===== config.mk =====
export PLATFORM = ihp-sg13g2
export DESIGN_NAME = sum_accumulator_flat
export DESIGN_NICKNAME = d
export VERILOG_FILES = /design/src/rtl/sum_accumulator_if.sv /design/src/rtl/sum_accumulator.sv /design/src/flat_wrapper.sv
export SDC_FILE = /design/constraint.sdc
export NUM_CORES = 1
export LEC_CHECK = 0
export ABC_AREA = 0
export BUFFER_PORTS_ARGS = -buffer_cell sg13g2_buf_2
export CELL_PAD_IN_SITES_DETAIL_PLACEMENT = 1
export CELL_PAD_IN_SITES_GLOBAL_PLACEMENT = 2
export CORE_ASPECT_RATIO = 0.5
export CORE_MARGIN = 20
export CORE_UTILIZATION = 37
export CTS_CLUSTER_DIAMETER = 150
export DETAILED_ROUTE_END_ITERATION = 10
export GPL_TIMING_DRIVEN = 0
export PLACE_DENSITY = 0.9
export SLEW_MARGIN = 25
export SYNTH_ARGS = -nofsm -noshare
export SYNTH_HDL_FRONTEND = slang
export SYNTH_SLANG_ARGS = --single-unit
export TNS_END_PERCENT = 1

===== constraint.sdc =====
create_clock -name clk -period 3.65 [get_ports clk]
set_input_delay 0.73 -clock clk [delete_from_list [all_inputs] [get_ports clk]]
set_output_delay 0.73 -clock clk [all_outputs]
set_load 0.02 [all_outputs]

===== src/rtl/sum_accumulator_if.sv =====
// Handshake bundle between the adder output stage, the frame accumulator
// and the downstream checker/logger. The slave side is the accumulator.
interface sum_accumulator_if #(
    parameter int IN_W      = 14,
    parameter int ACC_W     = 18,
    parameter int FRAME_LEN = 16
);
    localparam int CNT_W = $clog2(FRAME_LEN + 1);

    // Input side: one adder sum per valid/ready handshake
    logic              in_valid;
    logic              in_ready;
    logic [IN_W-1:0]   in_sum;

    // Output side: frame total, sample count and sticky overflow
    logic              out_valid;
    logic              out_ready;
    logic [ACC_W-1:0]  out_acc;
    logic [CNT_W-1:0]  out_count;
    logic              out_ovf;

    modport master (
        output in_valid, in_sum, out_ready,
        input  in_ready, out_valid, out_acc, out_count, out_ovf
    );

    modport slave (
        input  in_valid, in_sum, out_ready,
        output in_ready, out_valid, out_acc, out_count, out_ovf
    );
endinterface


===== src/rtl/sum_accumulator.sv =====
// Frame accumulator: sums FRAME_LEN unsigned adder results (or fewer when
// flushed) into a saturating ACC_W register and presents the total, sample
// count and sticky overflow flag until the consumer takes them.
module sum_accumulator #(
    parameter int IN_W      = 14,
    parameter int ACC_W     = 18,
    parameter int FRAME_LEN = 16
) (
    input  logic clk,
    input  logic rst_n,
    input  logic i_clear,
    input  logic i_flush,
    sum_accumulator_if.slave bus
);
    localparam int CNT_W = $clog2(FRAME_LEN + 1);

    typedef enum logic [1:0] {
        IDLE  = 2'd0,
        ACCUM = 2'd1,
        HOLD  = 2'd2
    } state_t;

    state_t             r_state;
    state_t             w_state_next;
    logic [ACC_W-1:0]   r_acc;
    logic [ACC_W-1:0]   w_acc_next;
    logic [CNT_W-1:0]   r_count;
    logic [CNT_W-1:0]   w_count_next;
    logic               r_ovf;
    logic               w_ovf_next;
    logic               r_in_ready;
    logic               r_out_valid;

    logic               w_accept;
    logic               w_release;
    logic [ACC_W:0]     w_sum;
    logic [CNT_W-1:0]   w_count_inc;
    logic               w_frame_full;

    // Handshake qualifiers and the one-bit-wider unsigned sum used for saturation
    always_comb begin
        w_accept     = bus.in_valid && r_in_ready && !i_clear;
        w_release    = r_out_valid && bus.out_ready;
        w_sum        = {1'b0, r_acc} + {{(ACC_W + 1 - IN_W){1'b0}}, bus.in_sum};
        w_count_inc  = r_count + 1'b1;
        w_frame_full = (w_count_inc == CNT_W'(FRAME_LEN));
    end

    // Next-state and next-datapath logic; clear overrides everything
    always_comb begin
        w_state_next = r_state;
        w_acc_next   = r_acc;
        w_count_next = r_count;
        w_ovf_next   = r_ovf;

        if (i_clear) begin
            w_state_next = IDLE;
            w_acc_next   = '0;
            w_count_next = '0;
            w_ovf_next   = 1'b0;
        end else begin
            case (r_state)
                IDLE, ACCUM: begin
                    if (w_accept) begin
                        // A sample arriving with flush is folded in before closing
                        w_acc_next   = w_sum[ACC_W] ? '1 : w_sum[ACC_W-1:0];
                        w_ovf_next   = r_ovf | w_sum[ACC_W];
                        w_count_next = w_count_inc;
                        w_state_next = (w_frame_full || i_flush) ? HOLD : ACCUM;
                    end else if (i_flush && (r_state == ACCUM)) begin
                        // Flush on an empty frame (IDLE) has nothing to report
                        w_state_next = HOLD;
                    end
                end
                HOLD: begin
                    if (w_release) begin
                        w_state_next = IDLE;
                        w_acc_next   = '0;
                        w_count_next = '0;
                        w_ovf_next   = 1'b0;
                    end
                end
                default: begin
                    w_state_next = IDLE;
                    w_acc_next   = '0;
                    w_count_next = '0;
                    w_ovf_next   = 1'b0;
                end
            endcase
        end
    end

    // State and datapath registers; handshake flags derive from the next state
    always_ff @(posedge clk or negedge rst_n) begin
        if (!rst_n) begin
            r_state     <= IDLE;
            r_acc       <= '0;
            r_count     <= '0;
            r_ovf       <= 1'b0;
            r_in_ready  <= 1'b0;
            r_out_valid <= 1'b0;
        end else begin
            r_state     <= w_state_next;
            r_acc       <= w_acc_next;
            r_count     <= w_count_next;
            r_ovf       <= w_ovf_next;
            r_in_ready  <= (w_state_next != HOLD);
            r_out_valid <= (w_state_next == HOLD);
        end
    end

    assign bus.in_ready  = r_in_ready;
    assign bus.out_valid = r_out_valid;
    assign bus.out_acc   = r_acc;
    assign bus.out_count = r_count;
    assign bus.out_ovf   = r_ovf;
endmodule


===== src/flat_wrapper.sv =====
// flat-port wrapper written by rule: the top's interface ports become plain ports
module sum_accumulator_flat 
#(
    parameter int IN_W      = 14,
    parameter int ACC_W     = 18,
    parameter int FRAME_LEN = 16
)
  (clk, rst_n, i_clear, i_flush, bus_in_valid, bus_in_sum, bus_out_ready, bus_in_ready, bus_out_valid, bus_out_acc, bus_out_count, bus_out_ovf);
  sum_accumulator_if #(.IN_W(IN_W), .ACC_W(ACC_W), .FRAME_LEN(FRAME_LEN)) bus_i ();
  input  logic clk;
  input  logic rst_n;
  input  logic i_clear;
  input  logic i_flush;
  input wire logic [$bits(bus_i.in_valid)-1:0] bus_in_valid;
  input wire logic [$bits(bus_i.in_sum)-1:0] bus_in_sum;
  input wire logic [$bits(bus_i.out_ready)-1:0] bus_out_ready;
  output wire logic [$bits(bus_i.in_ready)-1:0] bus_in_ready;
  output wire logic [$bits(bus_i.out_valid)-1:0] bus_out_valid;
  output wire logic [$bits(bus_i.out_acc)-1:0] bus_out_acc;
  output wire logic [$bits(bus_i.out_count)-1:0] bus_out_count;
  output wire logic [$bits(bus_i.out_ovf)-1:0] bus_out_ovf;
  assign bus_i.in_valid = bus_in_valid;
  assign bus_i.in_sum = bus_in_sum;
  assign bus_i.out_ready = bus_out_ready;
  assign bus_in_ready = bus_i.in_ready;
  assign bus_out_valid = bus_i.out_valid;
  assign bus_out_acc = bus_i.out_acc;
  assign bus_out_count = bus_i.out_count;
  assign bus_out_ovf = bus_i.out_ovf;
  sum_accumulator #(.IN_W(IN_W), .ACC_W(ACC_W), .FRAME_LEN(FRAME_LEN)) u_core (.clk(clk), .rst_n(rst_n), .i_clear(i_clear), .i_flush(i_flush), .bus(bus_i));
endmodule

===== ihp-sg13g2_excerpts/config.mk =====
# From ihp-sg13g2/config.mk (excerpt)
# A value set with ?= is a default, which the design's own settings replace.
export DONT_USE_CELLS += \
sg13g2_lgcp_1 \
sg13g2_sighold \
sg13g2_slgcp_1 \
sg13g2_dfrbp_2
export CORE_MARGIN ?= 17.5
export PLACE_DENSITY ?= 0.65
export MIN_ROUTING_LAYER    ?= Metal2
export MAX_ROUTING_LAYER    ?= Metal5

===== ihp-sg13g2_excerpts/tech.lef =====
# From ihp-sg13g2/lef/sg13g2_tech.lef (excerpt)
LAYER Metal1
  TYPE ROUTING ;
  DIRECTION HORIZONTAL ;
  PITCH 0.42 ;
  WIDTH 0.16 ;
END Metal1
LAYER Metal2
  TYPE ROUTING ;
  DIRECTION VERTICAL ;
  PITCH 0.48 ;
  WIDTH 0.20 ;
END Metal2
LAYER Metal3
  TYPE ROUTING ;
  DIRECTION HORIZONTAL ;
  PITCH 0.42 ;
  WIDTH 0.20 ;
END Metal3
LAYER Metal4
  TYPE ROUTING ;
  DIRECTION VERTICAL ;
  PITCH 0.48 ;
  WIDTH 0.20 ;
END Metal4
LAYER Metal5
  TYPE ROUTING ;
  DIRECTION HORIZONTAL ;
  PITCH 0.42 ;
  WIDTH 0.20 ;
END Metal5
# From ihp-sg13g2/lef/sg13g2_stdcell.lef (excerpt)
SITE CoreSite
  CLASS CORE ;
  SIZE 0.48 BY 3.78 ;
END CoreSite

===== ihp-sg13g2_excerpts/setRC.tcl =====
# From ihp-sg13g2/setRC.tcl (excerpt)
# Resistance in kohm and capacitance in pF, per um of wire. Final timing uses extracted values instead.
set_layer_rc -layer Metal2 -resistance 2.53519E-03 -capacitance 1.69121E-04
set_layer_rc -layer Metal3 -resistance 1.54329E-03 -capacitance 1.82832E-04
set_layer_rc -layer Metal4 -resistance 6.31424E-04 -capacitance 1.66454E-04
set_layer_rc -layer Metal5 -resistance 6.84051E-04 -capacitance 8.57431E-05
set_wire_rc -signal -resistance 2.07259E-03 -capacitance 1.73072E-04
set_wire_rc -clock -resistance 2.48603E-03 -capacitance 1.44812E-04

===== ihp-sg13g2_excerpts/cells.lib =====
/* Excerpt of the cell library that the flow read, with its values unchanged. Cells: for some kinds
   of gate, the type with the most total area after synthesis of run 1. Some cells of the worst
   setup path after layout of run 1 are included. Some of that path's arcs have their delay table,
   in full. Further tables are examples, with their first few index points only. Everything else is
   left out. */
/* ihp-sg13g2/lib/sg13g2_stdcell_typ_1p20V_25C.lib */
library (sg13g2_stdcell_typ_1p20V_25C) {
  delay_model : table_lookup;
  capacitive_load_unit (1,pf);
  leakage_power_unit : "1pW";
  time_unit : "1ns";
  voltage_unit : "1V";
  input_threshold_pct_fall : 50;
  input_threshold_pct_rise : 50;
  nom_temperature : 25;
  nom_voltage : 1.2;
  output_threshold_pct_fall : 50;
  output_threshold_pct_rise : 50;
  slew_lower_threshold_pct_fall : 20;
  slew_lower_threshold_pct_rise : 20;
  slew_upper_threshold_pct_fall : 80;
  slew_upper_threshold_pct_rise : 80;
  operating_conditions (sg13g2_stdcell_typ_1p20V_25C) {
    process : 1;
    temperature : 25;
    voltage : 1.2;
  }
  power_lut_template (POWER_7x7ds1) {
    variable_1 : input_transition_time;
    variable_2 : total_output_net_capacitance;
  }
  lu_table_template (TIMING_DELAY_7x7ds1) {
    variable_1 : input_net_transition;
    variable_2 : total_output_net_capacitance;
  }
  power_lut_template (passive_POWER_7x1ds1) {
    variable_1 : input_transition_time;
  }
  cell (sg13g2_buf_1) {
    area : 7.2576;
    pin (X) {
      direction : "output";
      function : "A";
      timing () {
        related_pin : "A";
        timing_sense : positive_unate;
        timing_type : combinational;
        cell_fall (TIMING_DELAY_7x7ds1) {
          index_1 ("0.0186, 0.0966, 0.174, 0.3294, 0.6408, 1.263, 2.5074");
          index_2 ("0.001, 0.0234, 0.039, 0.0648, 0.108, 0.18, 0.3");
          values ( \
            "0.0526983, 0.107891, 0.142774, 0.200168, 0.296146, 0.455843, 0.722237", \
            "0.0854813, 0.142136, 0.177085, 0.234525, 0.330515, 0.491617, 0.756459", \
            "0.105421, 0.163464, 0.198522, 0.256115, 0.352066, 0.511884, 0.778005", \
            "0.132725, 0.194589, 0.229552, 0.287209, 0.383192, 0.54323, 0.809102", \
            "0.16867, 0.237272, 0.27227, 0.32979, 0.425438, 0.585066, 0.851331", \
            "0.212305, 0.292907, 0.329177, 0.387075, 0.482603, 0.641712, 0.908017", \
            "0.262584, 0.362418, 0.402889, 0.463657, 0.559591, 0.719389, 0.985341" \
          );
        }
      }
    }
    pin (A) {
      direction : "input";
      capacitance : 0.00226339;
    }
  }
  cell (sg13g2_dfrbpq_1) {
    area : 48.9888;
    cell_leakage_power : 510.516;
    pin (Q) {
      direction : "output";
      function : "IQ";
    }
    pin (CLK) {
      direction : "input";
      capacitance : 0.00276968;
      internal_power () {
        rise_power (passive_POWER_7x1ds1) {
          index_1 ("0.0186, 0.0966, 0.174");
          values ( \
            "0.0110468, 0.0106605, 0.0106869" \
          );
        }
      }
    }
    pin (D) {
      direction : "input";
      capacitance : 0.00141962;
    }
    pin (RESET_B) {
      direction : "input";
      capacitance : 0.00508666;
    }
    ff (IQ,IQN) {
      clear : "RESET_B'";
      clocked_on : "CLK";
      next_state : "D";
    }
  }
  cell (sg13g2_nand2_1) {
    area : 7.2576;
    cell_leakage_power : 81.2456;
    pin (Y) {
      direction : "output";
      function : "!(A*B)";
    }
    pin (A) {
      direction : "input";
      capacitance : 0.00288593;
    }
    pin (B) {
      direction : "input";
      capacitance : 0.00297812;
    }
  }
  cell (sg13g2_o21ai_1) {
    area : 9.072;
    cell_leakage_power : 126.64;
    pin (Y) {
      direction : "output";
      function : "!((A1+A2)*B1)";
      timing () {
        related_pin : "A2";
        timing_sense : negative_unate;
        timing_type : combinational;
        cell_fall (TIMING_DELAY_7x7ds1) {
          index_1 ("0.0186, 0.0966, 0.174, 0.3294, 0.6408, 1.263, 2.5074");
          index_2 ("0.001, 0.0234, 0.039, 0.0648, 0.108, 0.18, 0.3");
          values ( \
            "0.0393224, 0.133673, 0.19786, 0.304057, 0.481726, 0.777599, 1.27088", \
            "0.0625656, 0.168741, 0.233757, 0.340186, 0.518086, 0.81456, 1.30742", \
            "0.0752713, 0.197652, 0.26575, 0.373535, 0.551716, 0.848064, 1.34173", \
            "0.0903018, 0.244209, 0.320506, 0.435625, 0.617644, 0.914489, 1.40805", \
            "0.105905, 0.314431, 0.408094, 0.540585, 0.739224, 1.04678, 1.54334", \
            "0.119384, 0.412472, 0.536391, 0.703169, 0.938571, 1.28172, 1.80436", \
            "0.127418, 0.532428, 0.707497, 0.935265, 1.23622, 1.65535, 2.25106" \
          );
        }
      }
      internal_power () {
        related_pin : "B1";
        rise_power (POWER_7x7ds1) {
          index_1 ("0.0186, 0.0966, 0.174");
          index_2 ("0.001, 0.0234");
          values ( \
            "0.00172614, 0.00224959", \
            "0.00156982, 0.00200902", \
            "0.00172095, 0.00186158" \
          );
        }
      }
    }
    pin (A1) {
      direction : "input";
      capacitance : 0.00337155;
    }
    pin (A2) {
      direction : "input";
      capacitance : 0.0033406;
    }
    pin (B1) {
      direction : "input";
      capacitance : 0.00320963;
    }
  }
  cell (sg13g2_or4_1) {
    area : 14.5152;
    pin (X) {
      direction : "output";
      function : "(A+B+C+D)";
      timing () {
        related_pin : "D";
        timing_sense : positive_unate;
        timing_type : combinational;
        cell_fall (TIMING_DELAY_7x7ds1) {
          index_1 ("0.0186, 0.0966, 0.174, 0.3294, 0.6408, 1.263, 2.5074");
          index_2 ("0.001, 0.0234, 0.039, 0.0648, 0.108, 0.18, 0.3");
          values ( \
            "0.140717, 0.227439, 0.269335, 0.331066, 0.429531, 0.590212, 0.856676", \
            "0.166576, 0.253652, 0.295168, 0.357419, 0.455544, 0.61642, 0.883114", \
            "0.190548, 0.278023, 0.319844, 0.382225, 0.48088, 0.641735, 0.908405", \
            "0.228767, 0.317814, 0.359922, 0.422907, 0.522306, 0.683671, 0.950641", \
            "0.28448, 0.377771, 0.420189, 0.482628, 0.582711, 0.744735, 1.0125", \
            "0.356484, 0.462667, 0.506908, 0.571073, 0.669032, 0.830473, 1.09893", \
            "0.458188, 0.582065, 0.629707, 0.696459, 0.79715, 0.960207, 1.22607" \
          );
        }
      }
    }
    pin (A) {
      direction : "input";
      capacitance : 0.00258785;
    }
    pin (B) {
      direction : "input";
      capacitance : 0.00249715;
    }
    pin (C) {
      direction : "input";
      capacitance : 0.00246439;
    }
    pin (D) {
      direction : "input";
      capacitance : 0.00238229;
    }
  }
}

## Word level (Yosys, flattened, before mapping)

Cells that the tools add are included.

- Word-level logic and storage cells: 44
- Register bits after elaboration: 28
- Input bits: 20
- Output and inout port bits: 26

- Add/subtract/negate cells: 2
- Bitwise gates (word level): 1
- Mux-type cells: 19
- Equality and inequality tests: 7
- Reduce and logical (&&, ||, !) cells: 9

Operators with widths:

| kind | count |
|---|---|
| $mux W18 | 4 |
| $pmux W18 S2 | 1 |
| $add A18 B14 Y19 | 1 |
| $mux W5 | 3 |
| $mux W2 | 5 |
| $pmux W5 S2 | 1 |
| $ne A3 B2 Y1 const B | 2 |
| $add A5 B1 Y5 const B | 1 |
| $eq A5 B5 Y1 const B | 1 |
| $eq A2 B2 Y1 const B | 2 |
| $logic_and A1 B1 Y1 | 4 |
| $pmux W2 S2 | 1 |
| $mux W1 | 3 |
| $eq A2 B1 Y1 const B | 1 |
| $logic_not A2 Y1 | 1 |
| $ne A2 B2 Y1 const B | 1 |
| $pmux W1 S2 | 1 |
| $reduce_and A2 Y1 | 1 |
| $reduce_or A2 Y1 | 1 |
| $logic_not A1 Y1 | 1 |
| $logic_or A1 B1 Y1 | 1 |
| $or A1 B1 Y1 | 1 |

## Logic depth before layout (Yosys ltp)

Gate-level depths: netlist of run 1.

- Depth in word-level cells: 8
- Depth in mapped cells: 10
- Gate-level depth less buffers: 8

## Worst setup path before layout of run 1

No wires, ideal clock.

- Path type: input-to-reg
- Start: in bus_in_sum[1]
- End: reg u_core.r_acc[7] (netlist: u_core.bus.out_acc[7])
- Cell stages on the path: 10
- Data arrival time: 1.907 ns
- Path slack: 1.615 ns
- Cell sequence: a22oi_1 > or4_1 > a221oi_1 > a221oi_1 > buf_4 > o21ai_1 > o21ai_1 > or4_1 > buf_4 > o21ai_1

- Cells in the longest elaborated chain, start to end: 5

Ends and longest elaborated chain:

| element | line | RTL |
|---|---|---|
| start, declared | flat_wrapper.sv:15 | `input wire logic [$bits(bus_i.in_sum)-1:0] bus_in_sum;` |
| $add A18 B14 Y19 | sum_accumulator.sv:44 | `w_sum = {1'b0, r_acc} + {{(ACC_W + 1 - IN_W){1'b0}}, bus.in_sum};` |
| $mux W18 | sum_accumulator.sv:66 | `w_acc_next = w_sum[ACC_W] ? '1 : w_sum[ACC_W-1:0];` |
| $mux W18 | sum_accumulator.sv:64 | `if (w_accept) begin` |
| $pmux W18 S2 | sum_accumulator.sv:62 | `case (r_state)` |
| $mux W18 | sum_accumulator.sv:56 | `if (i_clear) begin` |
| end signal, assigned | sum_accumulator.sv:104 | `r_acc <= w_acc_next;` |
| end, declared | sum_accumulator.sv:25 | `logic [ACC_W-1:0] r_acc;` |

No other way between the ends. The select of a mux whose other input is x is not followed.
A chain may end at the register's enable or synchronous reset.

## Worst setup path after layout of run 1

- Start: in bus_in_sum[1]
- End: reg u_core.r_acc[4] (netlist: u_core.bus.out_acc[4])

Same word-level chain as after synthesis.

## Cells and area after synthesis of run 1, for the excerpt's cell types

Instances and area:

| cell type | count | total area (um2) |
|---|---|---|
| dfrbpq_1 | 27 | 1322.7 |
| o21ai_1 | 26 | 235.9 |
| nand2_1 | 30 | 217.7 |
| buf_1 | 5 | 36.3 |
| or4_1 | 2 | 29.0 |
| other types (23) | 166 | 1637.9 |
| total | 256 | 3479.6 |

## Slew, load and delay along the final worst setup path of run 1

With extracted wires. A load is pins plus wire; the timer also models wire resistance, so a delay can differ from the table's value at that load.

- Path type: input-to-reg
- Input arrival: 0.7300 ns

Arcs:

| cell type | timing arc | edge in and out | input wire delay (ns) | input transition (ns) | fanout | output load (pF) | arc delay (ns) | arrival at the output (ns) |
|---|---|---|---|---|---|---|---|---|
| buf_2 | A to X | rise to rise | 0.0001 | 0.0002 | 3 | 0.0166 | 0.0710 | 0.8011 |
| a22oi_1 | A1 to Y | rise to fall | 0.0001 | 0.0433 | 2 | 0.0108 | 0.0974 | 0.8986 |
| or4_1 | C to X | fall to fall | 0.0002 | 0.0930 | 4 | 0.0230 | 0.2762 | 1.1749 |
| a221oi_1 | B1 to Y | fall to rise | 0.0006 | 0.1050 | 1 | 0.0049 | 0.1598 | 1.3353 |
| a221oi_1 | B2 to Y | rise to fall | 0.0000 | 0.1296 | 1 | 0.0047 | 0.1064 | 1.4417 |
| buf_4 | A to X | fall to fall | 0.0000 | 0.0823 | 2 | 0.0137 | 0.1018 | 1.5436 |
| buf_1 | A to X | fall to fall | 0.0003 | 0.0272 | 8 | 0.0395 | 0.1476 | 1.6915 |
| o21ai_1 | A1 to Y | fall to rise | 0.0002 | 0.1271 | 3 | 0.0182 | 0.2289 | 1.9205 |
| o21ai_1 | A2 to Y | rise to fall | 0.0003 | 0.2114 | 5 | 0.0168 | 0.1706 | 2.0915 |
| or4_1 | D to X | fall to fall | 0.0001 | 0.1295 | 1 | 0.0068 | 0.1992 | 2.2908 |
| buf_4 | A to X | fall to fall | 0.0001 | 0.0528 | 8 | 0.0410 | 0.1064 | 2.3973 |
| nand2_1 | A to Y | fall to rise | 0.0008 | 0.0454 | 1 | 0.0057 | 0.0450 | 2.4431 |

- Data arrival time: 2.4432 ns
- Required time: 3.7248 ns
- Path slack: 1.2816 ns

==> flow_metrics.env, run 1 <==
export IMPL_port_buffers=44
export IMPL_clk_latency_ns=0.20
export IMPL_grt_usage_pct=6.06
export IMPL_crit_buf_inv=4
export IMPL_slowest_stage="or4_1"
export IMPL_peakVddDrop_uv=1060
export IMPL_power_density_nw_per_um2=183
export IMPL_outcome="finished clean"
export IMPL_syn_area_sq_um=3480
export IMPL_period_share_pct=64.9
export IMPL_syn_inst=256
export IMPL_final_util_pct=46.0
export IMPL_area_growth_pct=16.2
export IMPL_tightest_slew_ns=0.267
export IMPL_critical_path_arrival_ns=2.44
export IMPL_clock_root_buffer="buf_4"
export IMPL_drv_cap=0
export IMPL_seq_area_frac_synth_pct=38.0
export IMPL_grt_pass1_wl_microns=13800
export IMPL_slew_limit_headroom_pct=89.3
export IMPL_cts_resized=0
export IMPL_yosys_top_cells_count="nand2_1 (30), nor2_1 (29), dfrbpq_1 (27)"
export IMPL_viasPerCell=6.26
export IMPL_cp_end_kind="flop"
export IMPL_first_pass_iters=4
export IMPL_wl_metal3_microns=3650
export IMPL_clkSinkCount=27
export IMPL_hpwl_microns=7050
export IMPL_ff2ff_path_depth=12
export IMPL_synth_top_area_share_pct=38.0
export IMPL_finClkSkew_ns=0.00861
export IMPL_hold_end="u_core.r_state[0]$_DFF_PN0_"
export IMPL_design_area_sq_um=4040
export IMPL_grt_overflow=0
export IMPL_die_w_microns=177
export IMPL_synth_area_leaders="dfrbpq_1 (38%), o21ai_1 (6.8%), nand2_1 (6.3%)"
export IMPL_worstSetupPathType="in2reg"
export IMPL_fanout_violations=0
export IMPL_nNetsFinal=339
export IMPL_worstReg2RegEnd="u_core.bus.out_acc[4]$_DFFE_PN0P_"
export IMPL_layout_drive_gt1_share_pct=17.3
export IMPL_yosysMostFrequentCell="nand2_1"
export IMPL_fmax_mhz=422
export IMPL_cts_hold_buf=0
export IMPL_grt_antenna_before_repair=0
export IMPL_critPathMaxStageDelay_ns=0.28
export IMPL_yosys_most_used_dff="dfrbpq_1"
export IMPL_die_area_sq_um=19200
export IMPL_cts_buffers_inserted=5
export IMPL_drt_total_wl_microns=8580
export IMPL_insertedDiodeCount=0
export IMPL_dieHeight_microns=109
export IMPL_cp_required_ns=3.72
export IMPL_ant_nets=0
export IMPL_cts_tree="done"
export IMPL_post_drt_wl_per_cell_microns=27.0
export IMPL_dpl_cell_count=312
export IMPL_grt_start_max_net_pins=9
export IMPL_rsz0062_at_grt="no"
export IMPL_finalMaxSlewViolations=0
export IMPL_fill_cells=658
export IMPL_place_congestion=0.493
export IMPL_finalHoldViolCount=0
export IMPL_min_period_ns=2.37
export IMPL_regArea_sq_um=1320
export IMPL_crit_path_start_kind="primary input"
export IMPL_initialDrtViolationCount=68
export IMPL_num_rows=17
export IMPL_timing_rr_start="u_core.bus.out_acc[5]$_DFFE_PN0P_"
export IMPL_min_path_type="reg2reg"
export IMPL_ys_ff_latch=27
export IMPL_crit_fanout=8
export IMPL_n_tap_cell=0
export IMPL_path_cells="buf_2, a22oi_1, or4_1, a221oi_1, a221oi_1, buf_4, buf_1, o21ai_1, o21ai_1, or4_1, buf_4, nand2_1"
export IMPL_io_pins=46
export IMPL_worst_setup_hold_path_clk_slew_ns=0.05
export IMPL_path_delay_family="compound AO/OA/AOI/OAI gates"
export IMPL_hp_start="u_core.r_state[0]$_DFF_PN0_"
export IMPL_core_area_sq_um=8790
export IMPL_setup_tns_ns=0
export IMPL_drc=0
export IMPL_finalSetupViolCount=0
export IMPL_wl_metal4_microns=136
export IMPL_stdcell_count=318
export IMPL_synth_largest_area_cell="dfrbpq_1"
export IMPL_drt_metal2_wl_microns=4800
export IMPL_syn_nets=276
export IMPL_place_area_sq_um=3970
export IMPL_cts_buffer_depth=2
export IMPL_avgSynthCellArea_sq_um=13.6
export IMPL_min_path_cells=2
export IMPL_grt_pass1_vias=2102
export IMPL_vias=1990
export IMPL_r2r_slack_ns=1.62
export IMPL_cts_post_setup_buffers_inserted=0
export IMPL_ys_warn_count=1
export IMPL_static_leakage_power_uw=0.281
export IMPL_yosysUniqueCellTypes=28
export IMPL_start_util_pct=39.6
export IMPL_multi_input_area_sq_um=1980
export IMPL_htreeDepth=2
[where the power goes]
group	internal [uW]	switching [uW]	total [uW]
Combinational	66.1	103	170
Clock	51.7	65.0	117
Sequential	432	22.2	454
Total	549	191	740
[routing by layer]
| metal | share of wire [%] | GRT usage [%] |
|---|---|---|
| Metal3 | 43 | 9.27 |
| Metal5 | 0 | 0 |
| Metal4 | 1.6 | 0 |
| Metal2 | 56 | 15.7 |
[metrics by stage]
stage	worst slack [ns]	hold slack [ns]	total power [uW]
2_1_floorplan	1.62	0.273	561
3_3_place_gp	1.31	0.290	615
3_5_place_dp	1.09	0.305	631
4_1_cts	1.31	0.320	747
5_1_grt	1.15	0.347	777
6_report	1.28	0.312	740
[worst max path at each step]
stage	depth (start not counted)	end	from
floorplan	10	u_core.bus.out_acc[7]$_DFFE_PN0P_	bus_in_sum[1]
global placement	11	u_core.bus.out_acc[7]$_DFFE_PN0P_	bus_in_sum[1]
detailed placement	12	u_core.bus.out_acc[7]$_DFFE_PN0P_	bus_in_sum[1]
CTS	12	u_core.bus.out_acc[7]$_DFFE_PN0P_	bus_in_sum[1]
global route	12	u_core.bus.out_acc[7]$_DFFE_PN0P_	bus_in_sum[1]
finish	12	u_core.bus.out_acc[4]$_DFFE_PN0P_	bus_in_sum[1]
[logic make-up after synthesis]
| kind of cell | Yosys count | share of synthesized area (%) |
|---|---|---|
| AND/OR/NAND/NOR | 123 | 31.5 |
| AO/OA/AOI/OAI | 64 | 18.6 |
| flip-flops | 27 | 38.0 |
| buffers and inverters | 26 | 5.21 |
| XOR/XNOR | 16 | 6.67 |
[layout make-up]
type,count,area share (%)
plain buffers,9,2.20
clock buffers,5,1.79
clock inverters,1,0.135
inverters,17,2.29
multi-input cells,203,48.9
flip-flops and latches,27,32.7
repair buffers,56,12.0
[sequential cells by signal, indices dropped and copies added (netlist names)]
name                  flops
u_core.bus.in_ready       1
u_core.r_state            1
u_core.bus.out_count      5
u_core.bus.out_ovf        1
u_core.bus.out_acc       18
u_core.bus.out_valid      1
[cells in the final DEF, fill, tap and decap left out, drive strengths merged, types with 8 or more instances in the layout]
cell,Yosys,routed
a21oi,16,16
a22oi,12,12
buf,9,70
dfrbpq,27,27
inv,17,18
nand2,30,30
nand3,12,12
nand4,11,11
nor2,29,29
nor3,8,8
o21ai,26,26
xnor2,12,12
[tightest hold or removal path: cells and delay by family, from the launching register on]
kind / cells / cell delay (ns)
flip-flops: 1 / 0.19
AO/OA/AOI/OAI: 1 / 0.05
AND/OR/NAND/NOR: 1 / 0.04
No activity file was read; power rests on OpenSTA's default activity.
==> run 2: changes to the inputs <==
--- a/config.mk
+++ b/config.mk
@@ -5,17 +5,17 @@
 export SDC_FILE = /design/constraint.sdc
 export NUM_CORES = 1
 export LEC_CHECK = 0
-export ABC_AREA = 0
+export ABC_AREA = 1
 export BUFFER_PORTS_ARGS = -buffer_cell sg13g2_buf_2
 export CELL_PAD_IN_SITES_DETAIL_PLACEMENT = 1
 export CELL_PAD_IN_SITES_GLOBAL_PLACEMENT = 2
 export CORE_ASPECT_RATIO = 0.5
 export CORE_MARGIN = 20
-export CORE_UTILIZATION = 37
+export CORE_UTILIZATION = 33
 export CTS_CLUSTER_DIAMETER = 150
 export DETAILED_ROUTE_END_ITERATION = 10
 export GPL_TIMING_DRIVEN = 0
-export PLACE_DENSITY = 0.9
+export PLACE_DENSITY = 0.83
 export SLEW_MARGIN = 25
 export SYNTH_ARGS = -nofsm -noshare
 export SYNTH_HDL_FRONTEND = slang
==> constraint.sdc (replaced) <==
create_clock -name clk -period 2.3 [get_ports clk]
set_input_delay 0.46 -clock clk [delete_from_list [all_inputs] [get_ports clk]]
set_output_delay 0.46 -clock clk [all_outputs]
set_load 0.02 [all_outputs]
==> run 2 against run 1 <==
- die area rose by 6.2%
- via count fell by 14%
- setup slack got worse by 1.1 ns
- sequential power increased by 82%
- clock-buffer cell count unchanged
- global-route usage decreased by 1.3 points
- worst hold slack gained 0.0058 ns
- register-to-register slack lost 1.4 ns
- non-clock buffer count increased by 10
- sequential share of layout area decreased by 1.1 points
- largest power group unchanged
==> flow_metrics.env, run 2 <==
export IMPL_outcome="finished clean"
export IMPL_port_buffers=45
export IMPL_die_w_microns=183
export IMPL_dieHeight_microns=112
export IMPL_grt_util_metal4_pct=0
export IMPL_num_rows=18
export IMPL_timing_rr_start="u_core.bus.out_acc[1]$_DFFE_PN0P_"
export IMPL_grt_overflow=0
export IMPL_syn_nets=277
export IMPL_io_pins=46
export IMPL_cp_required_ns=2.33
export IMPL_crit_path_start_kind="primary input"
export IMPL_synth_largest_area_cell="dfrbpq_1"
export IMPL_finalHoldViolCount=0
export IMPL_wl_metal3_microns=2800
export IMPL_yosys_most_used_dff="dfrbpq_1"
export IMPL_period_share_pct=93.5
export IMPL_grt_antenna_before_repair=0
export IMPL_worst_setup_hold_path_clk_slew_ns=0.03
export IMPL_fill_cells=725
export IMPL_clkSinkCount=27
export IMPL_finalMaxSlewViolations=0
export IMPL_min_period_ns=2.15
export IMPL_grt_pass1_vias=1888
export IMPL_pre_cts_slack_ns=-0.269
export IMPL_first_pass_iters=4
export IMPL_crit_start="bus_in_sum[1]"
export IMPL_cts_buffers_inserted=5
export IMPL_static_leakage_power_uw=0.337
export IMPL_cts_hold_buf=0
export IMPL_viasPerCell=5.13
export IMPL_cp_end_kind="flop"
export IMPL_tightest_slew_ns=0.385
export IMPL_crit_top_cell="nand2_2"
export IMPL_hp_start="u_core.bus.out_count[2]$_DFFE_PN0P_"
export IMPL_path_cells="buf_16, xor2_1, nand2_2, nand2_2, nand3_1, nand2_2, nand3_1, nand2_2, nand3_1, nand2_2, nand2_2, nand2_2, nand2_2, nand2_2, nand2_2, a21oi_2, nand4_1, buf_4, buf_16, buf_16, nand2_2, nand2_2, nand2_2"
export IMPL_peakVddDrop_uv=6060
export IMPL_drt_total_wl_microns=7160
export IMPL_finClkSkew_ns=0.00240
export IMPL_syn_area_sq_um=3380
export IMPL_largest_register_ffs=18
export IMPL_hpwl_microns=5770
export IMPL_fmax_mhz=465
export IMPL_core_area_sq_um=9700
export IMPL_critPathMaxStageDelay_ns=0.14
export IMPL_area_growth_pct=23.7
export IMPL_worstSetupPathType="in2reg"
export IMPL_power_density_nw_per_um2=407
export IMPL_vias=1708
export IMPL_synth_area_leaders="dfrbpq_1 (39%), nand2_1 (15%), nand2_2 (13%)"
export IMPL_ys_warn_count=1
export IMPL_fin_hold_ws_ns=0.318
export IMPL_regArea_sq_um=1320
export IMPL_fin_ws_ns=0.149
export IMPL_min_path_cells=2
export IMPL_grt_start_max_net_pins=9
export IMPL_use_metal2_pct=12.9
export IMPL_final_common_cell="nand2_1"
export IMPL_critical_path_arrival_ns=2.18
export IMPL_grt_usage_pct=4.77
export IMPL_design_area_sq_um=4180
export IMPL_htreeDepth=2
export IMPL_min_path_type="reg2reg"
export IMPL_layout_common_cells="nand2_1 (66), buf_2 (45), nand2_2 (42)"
export IMPL_drv_cap=0
export IMPL_finalSetupViolCount=0
export IMPL_cts_buffer_depth=2
export IMPL_clk_latency_ns=0.14
export IMPL_drt_metal2_wl_microns=4340
export IMPL_post_drt_wl_per_cell_microns=21.5
export IMPL_start_util_pct=34.8
export IMPL_ant_nets=0
export IMPL_seq_area_frac_synth_pct=39.2
export IMPL_wl_metal4_microns=21
export IMPL_multi_input_area_sq_um=1820
export IMPL_avgSynthCellArea_sq_um=13.1
export IMPL_place_congestion=0.480
export IMPL_totalPowerFinal_uw=1700
export IMPL_initialDrtViolationCount=48
export IMPL_yosysUniqueCellTypes=23
export IMPL_place_area_sq_um=3840
export IMPL_ff2ff_path_depth=22
export IMPL_metal3_usage_pct=6.94
export IMPL_slowest_stage="nand3_1"
export IMPL_synth_top_area_share_pct=39.2
export IMPL_syn_inst=257
export IMPL_ys_ff_latch=27
export IMPL_grt_pass1_wl_microns=11500
export IMPL_clock_root_buffer="buf_8"
export IMPL_slew_limit_headroom_pct=84.6
export IMPL_nNetsFinal=354
export IMPL_fanout_violations=0
export IMPL_rsz0062_at_grt="yes"
export IMPL_cts_tree="done"
export IMPL_crit_fanout=8
export IMPL_n_tap_cell=0
export IMPL_die_area_sq_um=20400
export IMPL_layout_drive_gt1_share_pct=29.7
export IMPL_top_usage_layer="Metal2"
export IMPL_insertedDiodeCount=0
export IMPL_drc=0
export IMPL_yosys_top_cells_count="nand2_1 (68), nand2_2 (40), dfrbpq_1 (27)"
export IMPL_yosysMostFrequentCell="nand2_1"
-- run 2: final cells by class --
| class | count | area share, % |
|---|---|---|
| buffer | 5 | 2.52 |
| clock buffer | 5 | 2.82 |
| clock inverter | 1 | 0.130 |
| inverter | 26 | 3.39 |
| multi-input combinational | 199 | 43.6 |
| sequential | 27 | 31.7 |
| timing repair buffer | 70 | 15.9 |
-- run 2: cell families (layout without fill, tap and decap cells) --
group	Yosys count	count (layout)	share of synthesized area (%)
and+or+nand+nor	165	165	41.7
DFF	27	27	39.2
AOI/OAI and AO/OA	18	18	4.99
buffers and inverters	31	107	7.30
xor gates and xnor gates	16	16	6.87
-- run 2: report_power, final --
| group | internal, uW | switching [uW] | total, uW |
|---|---|---|---|
| sequential | 766 | 60.8 | 826 |
| clock | 162 | 118 | 281 |
| combinational | 259 | 336 | 595 |
| total | 1190 | 515 | 1700 |
-- run 2: timing repair --
item | in CTS | in global routing
setup buffers | 3 | 14
pin swaps | 0 | 4
endpoints found under the hold margin | 0 | 0
resized for setup | 1 | 9
endpoints found under the setup margin | 8 | 9
-- run 2: per-layer routing --
metal | vias up | share of wire (%)
Metal1 | 961 | -
Metal3 | 8 | 39
Metal2 | 739 | 61
Metal4 | 0 | 0.29
Metal5 | - | 0
-- run 2: worst paths after layout --
kind / end / slack, ns
hold reg to reg: u_core.bus.out_count[2]$_DFFE_PN0P_ / 0.32
min in group asynchronous: u_core.bus.out_acc[8]$_DFFE_PN0P_ / 0.67
setup / recovery: u_core.bus.out_acc[11]$_DFFE_PN0P_ / 0.15
setup reg to reg: u_core.bus.out_acc[11]$_DFFE_PN0P_ / 0.27
hold / removal: u_core.bus.out_count[2]$_DFFE_PN0P_ / 0.32
max in group asynchronous: u_core.bus.out_acc[2]$_DFFE_PN0P_ / 1.23
-- run 2: through the flow --
stage	TNS [ns]	util (%)	std cells
2_1_floorplan	0	-	257
3_3_place_gp	0	39.0	302
3_5_place_dp	-2.17	39.6	310
4_1_cts	0	41.2	319
5_1_grt	-0.405	43.1	333
6_report	0	43.1	333
-- run 2: worst max-delay path, delay by kind of cell --
kind            cells  cell delay [ns]
compound gates      1             0.09
buf+inv             4             0.33
xor+xnor            1             0.12
simple gates       17             1.17
==> run 3: changes to the inputs <==
--- a/config.mk
+++ b/config.mk
@@ -16,6 +16,7 @@
 export DETAILED_ROUTE_END_ITERATION = 10
 export GPL_TIMING_DRIVEN = 0
 export PLACE_DENSITY = 0.83
+export RECOVER_POWER = 50
 export SLEW_MARGIN = 25
 export SYNTH_ARGS = -nofsm -noshare
 export SYNTH_HDL_FRONTEND = slang
==> run 3 against run 2 <==
- utilization decreased by 0.30 points
- final cell count unchanged
- worst hold slack about the same
- register-to-register slack about the same
- critical path type unchanged
- global-route usage unchanged
- combinational power decreased by 2%
- fmax about the same
- critical path depth unchanged
- first-iteration DRC count increased by 6.3%
- wire length decreased by 0.24%
- clock power about the same
- sequential power about the same
==> flow_metrics.env, run 3 (synthesis gave the netlist of run 2 again) <==
export IMPL_design_area_sq_um=4150
export IMPL_hold_end="u_core.bus.out_count[2]$_DFFE_PN0P_"
export IMPL_dieHeight_microns=112
export IMPL_totalPowerFinal_uw=1690
export IMPL_htreeDepth=2
export IMPL_worst_setup_hold_path_clk_slew_ns=0.03
export IMPL_cp_required_ns=2.33
export IMPL_power_density_nw_per_um2=408
export IMPL_post_drt_wl_per_cell_microns=21.4
export IMPL_hp_start="u_core.bus.out_count[2]$_DFFE_PN0P_"
export IMPL_grt_overflow=0
export IMPL_grt_usage_pct=4.77
export IMPL_die_area_sq_um=20400
export IMPL_critical_path_arrival_ns=2.18
export IMPL_n_tap_cell=0
export IMPL_area_growth_pct=22.8
export IMPL_io_pins=46
export IMPL_tightest_slew_ns=0.383
export IMPL_cts_buffers_inserted=5
export IMPL_first_pass_iters=4
export IMPL_place_area_sq_um=3840
export IMPL_core_area_sq_um=9700
export IMPL_period_share_pct=93.5
export IMPL_cts_buffer_depth=2
export IMPL_wl_metal3_microns=2800
export IMPL_min_path_cells=2
export IMPL_layout_drive_gt1_share_pct=24.9
export IMPL_grt_antenna_before_repair=0
export IMPL_fanout_violations=0
export IMPL_rsz0062_at_grt="yes"
export IMPL_crit_path_start_kind="primary input"
export IMPL_drt_total_wl_microns=7140
export IMPL_finalHoldViolCount=0
export IMPL_static_leakage_power_uw=0.337
export IMPL_clock_root_buffer="buf_8"
export IMPL_port_buffers=45
export IMPL_cts_tree="done"
export IMPL_finalMaxSlewViolations=0
export IMPL_layout_common_cells="nand2_1 (66), nand2_2 (42), buf_1 (40)"
export IMPL_drt_metal2_wl_microns=4310
export IMPL_finalSetupViolCount=0
export IMPL_largest_register_ffs=18
export IMPL_cp_end_kind="flop"
export IMPL_start_util_pct=34.8
export IMPL_fmax_mhz=465
export IMPL_viasPerCell=5.17
export IMPL_initialDrtViolationCount=51
export IMPL_place_congestion=0.480
export IMPL_min_path_type="reg2reg"
export IMPL_insertedDiodeCount=0
export IMPL_ant_nets=0
export IMPL_finClkSkew_ns=0.00257
export IMPL_wl_metal4_microns=30
export IMPL_fin_ws_ns=0.150
export IMPL_peakVddDrop_uv=6060
export IMPL_worstReg2RegEnd="u_core.bus.out_acc[11]$_DFFE_PN0P_"
export IMPL_drc=0
export IMPL_final_util_pct=42.8
export IMPL_grt_pass1_vias=1888
export IMPL_nNetsFinal=354
export IMPL_slew_limit_headroom_pct=84.7
export IMPL_grt_pass1_wl_microns=11500
export IMPL_ff2ff_path_depth=22
export IMPL_vias=1721
export IMPL_outcome="finished clean"
export IMPL_pre_cts_slack_ns=-0.269
export IMPL_crit_fanout=8
export IMPL_final_common_cell="nand2_1"
export IMPL_min_period_ns=2.15
export IMPL_hpwl_microns=5770
export IMPL_clkSinkCount=27
export IMPL_worstSetupPathType="in2reg"
export IMPL_num_rows=18
export IMPL_drv_cap=0
export IMPL_grt_start_max_net_pins=9
export IMPL_r2r_slack_ns=0.27
export IMPL_die_w_microns=183
export IMPL_clk_latency_ns=0.14
export IMPL_timing_rr_start="u_core.bus.out_acc[1]$_DFFE_PN0P_"
==> run 3: worst max-delay path, cell delays in order <==
cell	delay [ns]
buf_16	0.05
xor2_1	0.12
nand2_2	0.08
nand2_2	0.04
nand3_1	0.14
nand2_2	0.07
nand3_1	0.12
nand2_2	0.06
nand3_1	0.11
nand2_2	0.07
nand2_2	0.05
nand2_2	0.05
nand2_2	0.05
nand2_2	0.04
nand2_2	0.06
a21oi_2	0.09
nand4_1	0.11
buf_4	0.13
buf_16	0.08
buf_16	0.07
nand2_2	0.03
nand2_2	0.05
nand2_2	0.04
==> run 3: timing repair <==
item	in CTS	in global routing
endpoints found under the setup margin	8	9
hold buffers	0	0
pin swaps	0	4
setup buffers	3	14
hold endpoints to repair	0	0
resized for setup	1	9
==> run 3: layout make-up <==
cell class              count  area (sq um)
clock buffers               5           118
inverters                  26           142
fillers                   735          5550
plain buffers               5           105
multi-input cells         199          1820
flip-flops and latches     27          1320
clock inverters             1          5.44
repair buffers             70           637
==> run 3: worst max-delay path by stage <==
stage,start,end,cells past startpoint,slack [ns]
detailed placement,bus_in_sum[1],u_core.bus.out_acc[8]$_DFFE_PN0P_,23,-0.27
finish,bus_in_sum[1],u_core.bus.out_acc[11]$_DFFE_PN0P_,23,0.15
floorplan,bus_in_sum[1],u_core.bus.out_acc[8]$_DFFE_PN0P_,21,0.32
global route,bus_in_sum[1],u_core.bus.out_acc[11]$_DFFE_PN0P_,23,-0.04
CTS,bus_in_sum[1],u_core.bus.out_acc[11]$_DFFE_PN0P_,23,0.02
global placement,bus_in_sum[1],u_core.bus.out_acc[13]$_DFFE_PN0P_,22,0.04
==> run 3: layer usage <==
metal   share of wire [%]  track usage [%]  vias to the layer above
Metal3                 39             6.94                        8
Metal2                 60             12.9                      752
Metal4               0.42                0                        0
Metal1                  -                -                      961
Metal5                  0                0                        -
==> run 3: report_power, final <==
group	switching, uW	internal [uW]
clock	119	162
sequential	60.2	765
combinational	336	250
total	515	1180
==> run 3: metrics by stage <==
stage,cells,hold slack [ns],setup TNS (ns)
global route,333,0.335,-0.405
CTS,319,0.327,0
floorplan,257,0.310,0
finish,333,0.318,0
detailed placement,310,0.319,-2.17
global placement,302,0.286,0
